[config.mk]
export PLATFORM = asap7
export DESIGN_NAME = alu_instr_sequencer
export DESIGN_NICKNAME = d
export VERILOG_FILES = /design/src/rtl/alu_instr_sequencer.sv
export SDC_FILE = /design/constraint.sdc
export NUM_CORES = 1
export LEC_CHECK = 0
export BUFFER_PORTS_ARGS = -buffer_cell BUFx2_ASAP7_75t_R
export CELL_PAD_IN_SITES_DETAIL_PLACEMENT = 0
export CELL_PAD_IN_SITES_GLOBAL_PLACEMENT = 1
export CORE_UTILIZATION = 31
export CORNER = BC
export CTS_BUF_LIST = BUFx2_ASAP7_75t_R
export DETAILED_ROUTE_END_ITERATION = 10
export PLACE_DENSITY_LB_ADDON = 0.1
export SKIP_LAST_GASP = 1
export SYNTH_ARGS = -nofsm -noshare
export SYNTH_HDL_FRONTEND = slang
export SYNTH_SLANG_ARGS = --single-unit
[constraint.sdc]
# times in ps, capacitances in fF
create_clock -name clock -period 390 [get_ports clock]
set_input_delay 58.5 -clock clock [delete_from_list [all_inputs] [get_ports clock]]
set_output_delay 58.5 -clock clock [all_outputs]
set_load 5 [all_outputs]
[src/rtl/alu_instr_sequencer.sv]
`default_nettype none
// ============================================================================
// Module   : alu_instr_sequencer
// Purpose  : Fetch/decode/execute micro-step controller for the single-bus
//            datapath; drives bus-source select and register load strobes.
// Revision : 1.0 - initial release
// ============================================================================
module alu_instr_sequencer (
  input  logic        clock,
  input  logic        reset_n,
  input  logic        start,
  input  logic [31:0] ir,
  input  logic        mem_ready,
  output logic [4:0]  bus_select,
  output logic [15:0] reg_in,
  output logic        pc_in,
  output logic        inc_pc,
  output logic        mar_in,
  output logic        mdr_in,
  output logic        ir_in,
  output logic        y_in,
  output logic        z_in,
  output logic        hi_in,
  output logic        lo_in,
  output logic        mem_read,
  output logic [4:0]  alu_op,
  output logic        busy,
  output logic        done,
  output logic        illegal
);

  typedef enum logic [2:0] {
    S_IDLE = 3'd0,
    S_T0   = 3'd1,
    S_T1   = 3'd2,
    S_T2   = 3'd3,
    S_T3   = 3'd4,
    S_T4   = 3'd5,
    S_T5   = 3'd6,
    S_T6   = 3'd7
  } stateT;

  localparam logic [4:0] C_SEL_HI   = 5'd16;
  localparam logic [4:0] C_SEL_ZHI  = 5'd18;
  localparam logic [4:0] C_SEL_ZLO  = 5'd19;
  localparam logic [4:0] C_SEL_PC   = 5'd20;
  localparam logic [4:0] C_SEL_MDR  = 5'd21;
  localparam logic [4:0] C_SEL_CSX  = 5'd23;

  stateT       r_state;
  logic        r_t1First;
  logic [4:0]  w_op;
  logic [3:0]  w_ra;
  logic [3:0]  w_rb;
  logic [3:0]  w_rc;
  logic        w_legal;
  logic        w_mulDiv;
  logic        w_isAddi;
  logic        w_unusedIr;

  assign w_op       = ir[31:27];
  assign w_ra       = ir[26:23];
  assign w_rb       = ir[22:19];
  assign w_rc       = ir[18:15];
  assign w_unusedIr = ^ir[14:0];
  assign w_mulDiv   = (w_op == 5'b01111) || (w_op == 5'b10000);
  assign w_isAddi   = (w_op == 5'b01100);
  assign w_legal    = (w_op inside {5'b00011, 5'b00100, 5'b00101, 5'b00110,
                                    5'b01100, 5'b01111, 5'b10000});

  // r_t1First marks the entry cycle of T1 so PC is loaded exactly once per fetch
  always_ff @(posedge clock or negedge reset_n) begin
    if (!reset_n) begin
      r_state   <= S_IDLE;
      r_t1First <= 1'b1;
    end else begin
      r_t1First <= (r_state != S_T1);
      case (r_state)
        S_IDLE: if (start) r_state <= S_T0;
        S_T0:   r_state <= S_T1;
        S_T1:   if (mem_ready) r_state <= S_T2;
        S_T2:   r_state <= S_T3;
        S_T3:   begin
          if (w_legal) r_state <= S_T4;
          else         r_state <= start ? S_T0 : S_IDLE;
        end
        S_T4:   r_state <= S_T5;
        S_T5:   begin
          if (w_mulDiv) r_state <= S_T6;
          else          r_state <= start ? S_T0 : S_IDLE;
        end
        S_T6:   r_state <= start ? S_T0 : S_IDLE;
        default: r_state <= S_IDLE;
      endcase
    end
  end

  always_comb begin
    bus_select = 5'd0;
    reg_in     = 16'd0;
    pc_in      = 1'b0;
    inc_pc     = 1'b0;
    mar_in     = 1'b0;
    mdr_in     = 1'b0;
    ir_in      = 1'b0;
    y_in       = 1'b0;
    z_in       = 1'b0;
    hi_in      = 1'b0;
    lo_in      = 1'b0;
    mem_read   = 1'b0;
    alu_op     = 5'd0;
    done       = 1'b0;
    illegal    = 1'b0;
    busy       = (r_state != S_IDLE);
    case (r_state)
      S_T0: begin
        bus_select = C_SEL_PC;
        mar_in     = 1'b1;
        inc_pc     = 1'b1;
        z_in       = 1'b1;
      end
      S_T1: begin
        bus_select = C_SEL_ZLO;
        mem_read   = 1'b1;
        pc_in      = r_t1First;
        mdr_in     = mem_ready;
      end
      S_T2: begin
        bus_select = C_SEL_MDR;
        ir_in      = 1'b1;
      end
      S_T3: begin
        if (!w_legal) begin
          illegal = 1'b1;
          done    = 1'b1;
        end else begin
          bus_select = {1'b0, w_rb};
          y_in       = 1'b1;
        end
      end
      S_T4: begin
        alu_op     = w_op;
        z_in       = 1'b1;
        bus_select = w_isAddi ? C_SEL_CSX : {1'b0, w_rc};
      end
      S_T5: begin
        bus_select = C_SEL_ZLO;
        if (w_mulDiv) begin
          lo_in = 1'b1;
        end else begin
          reg_in = 16'd1 << w_ra;
          done   = 1'b1;
        end
      end
      S_T6: begin
        bus_select = C_SEL_ZHI;
        hi_in      = 1'b1;
        done       = 1'b1;
      end
      default: begin
        bus_select = 5'd0;
      end
    endcase
    if (C_SEL_HI == 5'd0) bus_select = 5'd0;
  end

endmodule
`default_nettype wire

==> metrics.cfg, run 1 <==
[synthesis]
avgSynthCellArea_sq_um=0.116
synthArstFlopShare_pct=100
syn_area_sq_um=11.8
synth_cells=102
synth_top_area_share_pct=14.8
synth_area_leaders=AND3x1 (15%), DFFASRHQNx1 (13%), OA31x2 (9.3%), AND2x2 (7.4%), NOR2x1 (5.9%)
ys_ff_latch=4
synth_warnings=1
synth.yosys.seq_area_share_pct=12.8
yosys.area.top_type=AND3x1
ys.flop_type=DFFASRHQNx1
ys_types=32

[sta]
period_share_pct=72.1
setup_viol=0
tns_ps=0
fin_worst_skew_ps=0.836
min_period_ps=281
relSlewSlack_pct=68.0
hold_viol=0
maxSlewViolCount=0
hold_slack_ps=28.0
fmax_mhz=3560
tightest_slew_ps=102
rsz0062_at_grt=false

[setup_path]
start_kind=flip-flop
crit_buf_inv=1
cp.required_ps=332
crit_path_end_kind=output pin
cp_slowest_cell=DFFASRHQNx1
cp_top_family=simple AND/OR/NAND/NOR gates
critPathKind=reg -> out
cp_data_arrival_time_ps=223
path_cells=OR3x1, NOR3x2, AND5x1, BUFx2
cp_max_fo=17
max_stage_delay_ps=79

[routing]
drc=0
m4WireLength_um=27
drt_iter0_markers=14
ant_nets=0
routed_wl_um=303
routedLengthm2_um=108
wl_m3_um=140
dr_total_vias=1183
post_drt_wl_per_cell_um=1.49
first_pass_iters=2
highest_layer=M5
vias_per_cell=5.80

[power]
finalPower_w=0.000259
power.density_nw_per_um2=15200
p_leak_nw=9.99
ir_worst_vdd_mv=2.52

[grt]
grt_pass1_wl_um=492
grt_max_degree=18
grt_pass1_vias=1191
grt-ovfl-total=0
grt_usage_pct=5.58

[layout]
antenna_cells=0
layout.nets=198
fin_util_pct=47.0
final_area_sq_um=17.0
drive_gt1_share_pct=60.6
area_delta_synth_final_pct=44.3

[floorplanning]
die-area_sq_um=66.8
die_x_um=8.17
core_sq_um=36.2
fp.dieH_um=8.17
start_util_pct=32.6
ios=75
rows=22

[clock_network]
clk_latency_ps=25
cts_resized=0
cts_buffer_depth=2
cts_tree=done
cts_setup_buffers=0
cts.hold.buffers_added=0
clkSlewWorstSetupHoldPaths_ps=7
cts_max_level=1
cts_root_buffer=BUFx2
cts_sinks=4
numCtsBuffers=3

[placement]
portBuffers=59
gp_congestion=0.495
place_hpwl_um=252
place_area_sq_um=16.8

[flow_run]
maxCapViolations=0

[min_path]
min_path_type=in -> async

[status]
status=finished clean

[stage by stage]
stage	setup slack (ps)	std cells
4_1_cts	109	204
5_1_grt	101	204
3_5_place_dp	119	201
2_1_floorplan	160	105
6_report	109	204
3_3_place_gp	119	201
[path summary, 6_finish.rpt]
| kind | depth (start not counted) | start | slack, ps | endpoint |
|---|---|---|---|---|
| setup reg to reg | 4 | r_state[1]$_DFFE_PN0P_ | 194 | r_state[0]$_DFFE_PN0P_ |
| hold reg to reg | 2 | r_state[0]$_DFFE_PN0P_ | 75 | r_t1First$_DFF_PN1_ |
| max in group asynchronous | 1 | reset_n | 345 | r_t1First$_DFF_PN1_ |
| setup / recovery | 4 | r_state[1]$_DFFE_PN0P_ | 109 | reg_in[15] |
| hold / removal | 1 | reset_n | 28 | r_state[0]$_DFFE_PN0P_ |
| min in group clock | 3 | start | 65 | r_state[0]$_DFFE_PN0P_ |
[worst reg2reg max path, stage by stage (launching register included)]
cell	delay, ps
DFFASRHQNx1	79
INVx2	34
AND2x2	26
OA211x2	23
OA31x2	21
[synthesized netlist by cell type (all sizes together) (3+ instances only)]
library cell,n
OR3,3
AND4,6
AO21,4
OA21,4
AND3,21
OA31,5
NOR3,3
BUF,7
DFFASRHQN,4
INV,10
AND2,10
NOR2,9
[metal layers]
layer | vias to the layer above | global-route usage, %
M1 | 480 | -
M2 | 591 | 10.8
M3 | 74 | 11.3
M4 | 38 | 2.85
M5 | 0 | 2.40
M6 | 0 | 0
M7 | - | 0
[final cells by class]
| cell class | instances | area [sq um] |
|---|---|---|
| Inverter | 10 | 0.467 |
| Tap cell | 44 | 1.28 |
| Multi-Input combinational cell | 80 | 9.08 |
| Timing Repair Buffer | 59 | 4.30 |
| Fill cell | 213 | 19.2 |
| Sequential cell | 4 | 1.52 |
| Tie cell | 4 | 0.175 |
| Clock buffer | 3 | 0.219 |
[report_power, final]
group | internal, W | switching, W | total [W]
combinational | 0.0000874 | 0.000109 | 0.000196
clock | 0.0000101 | 0.00000584 | 0.0000159
sequential | 0.0000254 | 0.0000215 | 0.0000469
[state kept, by name, summed over array words and instances (netlist names)]
register,cells
r_state,3
r_t1First,1
[kinds of logic after synthesis]
group	after synthesis	share of synthesized area [%]
simple gates	56	46.0
xor+xnor	1	1.36
fa+ha+maj	1	1.11
compound gates	22	28.4
buf+inv	17	9.88
flops	4	12.8
other cells	1	0.370
[cells in the final DEF, fill, tap and decap left out, drive strengths merged]
cell type,count
AO211,2
AND5,1
NAND2,2
NOR3,3
AO22,1
OA31,5
AO21,4
AND3,21
OR2,1
DFFASRHQN,4
MAJ,1
NOR2,9
OR3,3
AO221,1
AND4,6
XOR2,1
INV,10
AO31,1
BUF,62
OA211,2
AND2,10
AO32,1
OA22,1
OA21,4
TIEHI,4
No activity file was read; power rests on OpenSTA's default activity.
==> inputs of run 2 (changes only) <==
CORE_UTILIZATION = 26   (was 31)
clock period = 230 ps   (was 390 ps; I/O delays follow)
==> metrics.cfg, run 2 (synthesis gave the netlist of run 1 again) <==
[sta]
relSlewSlack_pct=85.6  ; was 68.0%
min_period_ps=224
period_share_pct=97.5
rsz0062_at_grt=false  ; unchanged
tns_ps=0  ; unchanged
fin_worst_skew_ps=0.957  ; was 0.836 ps
hold_viol=0  ; unchanged
fmax_mhz=4460
maxSlewViolCount=0  ; unchanged
hold_slack_ps=3.48  ; was 28.0 ps
setup_viol=0  ; unchanged
fin_ws_ps=5.70  ; was 109 ps
tightest_slew_ps=46.1  ; was 102 ps

[setup_path]
rrSetupSlack_ps=68  ; was 194 ps
cp_data_arrival_time_ps=190  ; was 223 ps
r2r_end=r_state[0]$_DFFE_PN0P_  ; unchanged
start_kind=flip-flop  ; unchanged
r2r-start=r_state[2]$_DFFE_PN0P_  ; was r_state[1]$_DFFE_PN0P_
crit_path_end_kind=output pin  ; unchanged
cp_max_fo=17  ; unchanged
reg2reg_depth=5  ; was 4
cp.required_ps=196  ; was 332 ps
critPathKind=reg -> out  ; unchanged

[layout]
antenna_cells=0  ; unchanged
top_register=r_state  ; unchanged
final-instance-count-excl-fill=214  ; was 204
nFillCells=255  ; was 213
layout.nets=204  ; was 198
area_delta_synth_final_pct=49.8  ; was 44.3%
layout_commonest_cell=BUFx2  ; unchanged
final_cell_mix=BUFx2 (62), AND3x1 (20), AND2x2 (10)  ; unchanged
top_regs=r_state: 3 flops, r_t1First: 1 flops  ; unchanged
drive_gt1_share_pct=62.0  ; was 60.6%
largest_reg_flops=3  ; unchanged

[routing]
vias_per_cell=5.67  ; was 5.80
dr_total_vias=1214  ; was 1183
post_drt_wl_per_cell_um=1.55  ; was 1.49 um
ant_nets=0  ; unchanged
drt_iter0_markers=4  ; was 14
drc=0  ; unchanged
routed_wl_um=331  ; was 303 um
first_pass_iters=3  ; was 2

[floorplanning]
core_sq_um=43.4  ; was 36.2 sq um
die_x_um=8.74  ; was 8.17 um
rows=24  ; was 22
start_util_pct=27.2  ; was 32.6%
die-area_sq_um=76.4  ; was 66.8 sq um
ios=75  ; unchanged
fp.dieH_um=8.74  ; was 8.17 um

[placement]
portBuffers=59  ; unchanged
place_hpwl_um=281  ; was 252 um
dpl_worst_slack_ps=18.9  ; was 119 ps
dp.cells=211  ; was 201
gp_congestion=0.495  ; about the same

[power]
ir_worst_vdd_mv=3.12  ; was 2.52 mV
power.density_nw_per_um2=26000  ; was 15200 nW/um^2
p_leak_nw=10.5  ; was 9.99 nW

[status]
status=finished clean  ; unchanged

[clock_network]
cts_buffer_depth=2  ; unchanged
clkSlewWorstSetupHoldPaths_ps=7  ; about the same
cts_sinks=4  ; unchanged
cts_max_level=1  ; unchanged
cts_tree=done  ; unchanged
cts_resized=0  ; unchanged
cts.hold.buffers_added=0  ; unchanged
cts_root_buffer=BUFx2  ; unchanged
numCtsBuffers=3  ; unchanged
clk_latency_ps=26  ; was 25 ps
cts_setup_buffers=0  ; unchanged

[min_path]
min_path_type=in -> async  ; unchanged

[flow_run]
maxCapViolations=0  ; unchanged

[grt]
grt_pass1_vias=1195  ; was 1191
grt_max_degree=18  ; unchanged
grt_pass1_wl_um=529  ; was 492 um
grt-ovfl-total=0  ; unchanged
grt_usage_pct=5.26  ; was 5.58%

[run 2: cell count changes in the layout (fill, tap and decap cells not counted)]
cell | previous run | this run
BUFx3 | 0 | 6
[run 2: worst max path at each step]
stage,from,end,slack (ps),cells past startpoint
finish,r_state[1]$_DFFE_PN0P_,reg_in[15],6,4
global route,r_state[1]$_DFFE_PN0P_,reg_in[15],1,4
CTS,r_state[1]$_DFFE_PN0P_,reg_in[15],6,4
detailed placement,ir[28],bus_select[3],19,6
global placement,ir[31],bus_select[3],20,6
floorplan,r_state[0]$_DFFE_PN0P_,reg_in[14],24,5
[run 2: layout make-up]
cell class | count | area (sq um) | area share, %
multi-input combinational | 80 | 9.08 | 51.4
timing repair buffer | 65 | 4.83 | 27.3
sequential | 4 | 1.52 | 8.57
tap | 48 | 1.40 | 7.91
inverter | 10 | 0.467 | 2.64
clock buffer | 3 | 0.219 | 1.24
tie | 4 | 0.175 | 0.989
[run 2: where the power goes]
group	switching (W)	internal [W]
combinational	0.000213	0.000164
clock	0.0000109	0.0000172
sequential	0.0000128	0.0000429
[run 2: per-layer routing]
| metal | vias up | GRT usage, % | wire length (um) |
|---|---|---|---|
| M1 | 492 | - | - |
| M2 | 605 | 10.4 | 118 |
| M3 | 83 | 10.0 | 149 |
| M4 | 34 | 2.90 | 37 |
| M5 | 0 | 2.53 | 25 |
| M6 | 0 | 0 | 0 |
| M7 | - | 0 | 0 |
[run 2: through the flow]
stage | total power (W) | utilization [%] | area (sq um)
floorplan | 0.000345 | - | 11.9
global placement | 0.000436 | 40.3 | 17.5
detailed placement | 0.000436 | 40.3 | 17.5
CTS | 0.000465 | 40.8 | 17.7
global route | 0.000479 | 40.8 | 17.7
finish | 0.000460 | 40.8 | 17.7
[run 2: critical path, cell delays in order, from the launching register on]
cell and delay [ps]:
DFFASRHQNx1 52, OR3x1 31, NOR3x2 25, AND5x1 32, BUFx2 20
==> inputs of run 3 (changes only) <==
PLACE_DENSITY = 0.81   (was unset)
PLACE_DENSITY_LB_ADDON = unset   (was 0.1)
==> metrics.cfg, run 3 (synthesis gave the netlist of run 1 again) <==
[status]
status=finished clean  ; unchanged

[grt]
grt-ovfl-total=0  ; unchanged
grt_pass1_vias=1269  ; was 1195
grt_max_degree=11  ; was 18
grt_usage_pct=5.61  ; was 5.26%
grt_pass1_wl_um=558  ; was 529 um

[layout]
multiInputGateArea_sq_um=9.26  ; was 9.08 sq um
top_regs=r_state: 3 flops, r_t1First: 1 flops  ; unchanged
area_delta_synth_final_pct=57.5  ; was 49.8%
largest_reg_flops=3  ; unchanged
layout_commonest_cell=BUFx2  ; unchanged
nFillCells=250  ; was 255
register_area_sq_um=1.52  ; unchanged
final_cell_mix=BUFx2 (58), AND3x1 (19), BUFx3 (16)  ; was BUFx2 (62), AND3x1 (20), AND2x2 (10)
antenna_cells=0  ; unchanged
layout.nets=211  ; was 204
final-instance-count-excl-fill=221  ; was 214
drive_gt1_share_pct=65.3  ; was 62.0%
top_register=r_state  ; unchanged

[power]
p_leak_nw=11.7  ; was 10.5 nW
p_sw_w=0.000245  ; was 0.000236 W
pwr-share-comb_pct=83.5  ; was 81.8%
clockPowerShare_pct=5.7  ; was 6.1%
p_int_w=0.000238  ; was 0.000224 W
pwr-share-seq_pct=10.9  ; was 12.1%
finalPower_w=0.000483  ; was 0.000460 W
p_sw_share_pct=50.8  ; was 51.4%
power.density_nw_per_um2=26000  ; about the same
ir_worst_vdd_mv=3.05  ; was 3.12 mV

[sta]
tightest_slew_ps=34.3  ; was 46.1 ps
setup_viol=0  ; unchanged
fmax_mhz=4470  ; was 4460 MHz
relSlewSlack_pct=89.3  ; was 85.6%
period_share_pct=97.3  ; was 97.5%
fin_worst_skew_ps=0.683  ; was 0.957 ps
tns_ps=0  ; unchanged
min_period_ps=224  ; about the same
maxSlewViolCount=0  ; unchanged
hold_viol=0  ; unchanged
rsz0062_at_grt=false  ; unchanged
fin_ws_ps=6.22  ; was 5.70 ps

[routing]
first_pass_iters=2  ; was 3
routedLengthm2_um=117  ; was 118 um
dr_total_vias=1280  ; was 1214
post_drt_wl_per_cell_um=1.57  ; was 1.55 um
wl_m3_um=171  ; was 149 um
m4WireLength_um=26  ; was 37 um
vias_per_cell=5.79  ; was 5.67
drc=0  ; unchanged
drt_iter0_markers=18  ; was 4
routed_wl_um=348  ; was 331 um
ant_nets=0  ; unchanged
highest_layer=M5  ; unchanged

[clock_network]
cts_root_buffer=BUFx2  ; unchanged
numCtsBuffers=3  ; unchanged
cts_buffer_depth=2  ; unchanged
clk_latency_ps=25  ; was 26 ps
cts_tree=done  ; unchanged
cts_sinks=4  ; unchanged
clkSlewWorstSetupHoldPaths_ps=7  ; about the same
cts.hold.buffers_added=0  ; unchanged
cts_max_level=1  ; unchanged

[setup_path]
max_stage_delay_ps=45  ; was 52 ps
cp_max_fo=6  ; was 17
critPathKind=reg -> out  ; unchanged
cp_data_arrival_time_ps=189  ; was 190 ps
setup.worst_path.start=r_state[0]$_DFFE_PN0P_  ; was r_state[1]$_DFFE_PN0P_
start_kind=flip-flop  ; unchanged
cp.required_ps=196  ; about the same
path_cells=BUFx3, AND3x4, OA31x2, AO32x2, BUFx2  ; was OR3x1, NOR3x2, AND5x1, BUFx2
crit_path_end_kind=output pin  ; unchanged
cp_slowest_cell=DFFASRHQNx1  ; unchanged
r2r-start=r_state[1]$_DFFE_PN0P_  ; was r_state[2]$_DFFE_PN0P_

[placement]
portBuffers=59  ; unchanged
place_hpwl_um=290  ; was 281 um
dp.cells=210  ; was 211
dpl_worst_slack_ps=20.3  ; was 18.9 ps
gp_congestion=0.500  ; was 0.495

[floorplanning]
core_sq_um=43.4  ; unchanged
die_x_um=8.74  ; unchanged
die-area_sq_um=76.4  ; unchanged
fp.dieH_um=8.74  ; unchanged
rows=24  ; unchanged
start_util_pct=27.2  ; unchanged
ios=75  ; unchanged

[flow_run]
maxCapViolations=0  ; unchanged

[min_path]
min_path_type=in -> async  ; unchanged

## run 3: cell count changes in the layout (fill, tap and decap cells not counted), sizes merged
cell and delta:
BUF +7
## run 3: per-layer routing
metal	global-route usage, %	up-vias
M7	0	-
M4	1.61	43
M5	3.48	0
M6	0	0
M1	-	506
M3	11.7	89
M2	10.6	642
## run 3: area by class of cell
type,count,area share (%)
multi-input cells,80,49.8
repair buffers,72,29.9
flip-flops and latches,4,8.15
well taps,48,7.52
inverters,10,2.59
clock buffers,3,1.18
tie cells,4,0.940
## run 3: timing repair
item                       in CTS  in global routing
setup buffers                   6                  2
setup endpoints to repair       5                 16
gates cloned                    0                  0
resized for setup               1                  6
pin swaps                       1                  1
## run 3: final timing paths
path	endpoint	slack [ps]	cells after the start
max reg2reg	r_state[0]$_DFFE_PN0P_	60	5
min reg2reg	r_state[1]$_DFFE_PN0P_	69	3
min in group clock	r_state[0]$_DFFE_PN0P_	41	3
max	bus_select[3]	6	5
max in group asynchronous	r_t1First$_DFF_PN1_	209	1
min	r_state[0]$_DFFE_PN0P_	4	1
## run 3: worst max-delay path, delay by kind of cell, from the launching register on
kind	cells	cell delay (ps)
buffers and inverters	2	42
AOI/OAI and AO/OA	2	55
DFF	1	45
and+or+nand+nor	1	20
## run 3: power by group through the flow
stage	clock network (W)	registers, W	logic, W
finish	0.0000273	0.0000526	0.000403
global route	0.0000300	0.0000537	0.000418
CTS	0.0000278	0.0000524	0.000395
detailed placement	0	0.0000565	0.000379
global placement	0	0.0000562	0.000375
floorplan	0	0.0000543	0.000291
## run 3: per-stage QoR
| stage | hold slack [ps] | cell area, sq um | utilization (%) |
|---|---|---|---|
| 2_1_floorplan | 8.71 | 11.9 | - |
| 3_3_place_gp | 32.2 | 17.4 | 40.1 |
| 3_5_place_dp | 33.0 | 17.4 | 40.1 |
| 4_1_cts | 3.92 | 18.2 | 41.9 |
| 5_1_grt | 2.13 | 18.6 | 42.9 |
| 6_report | 4.02 | 18.6 | 42.9 |
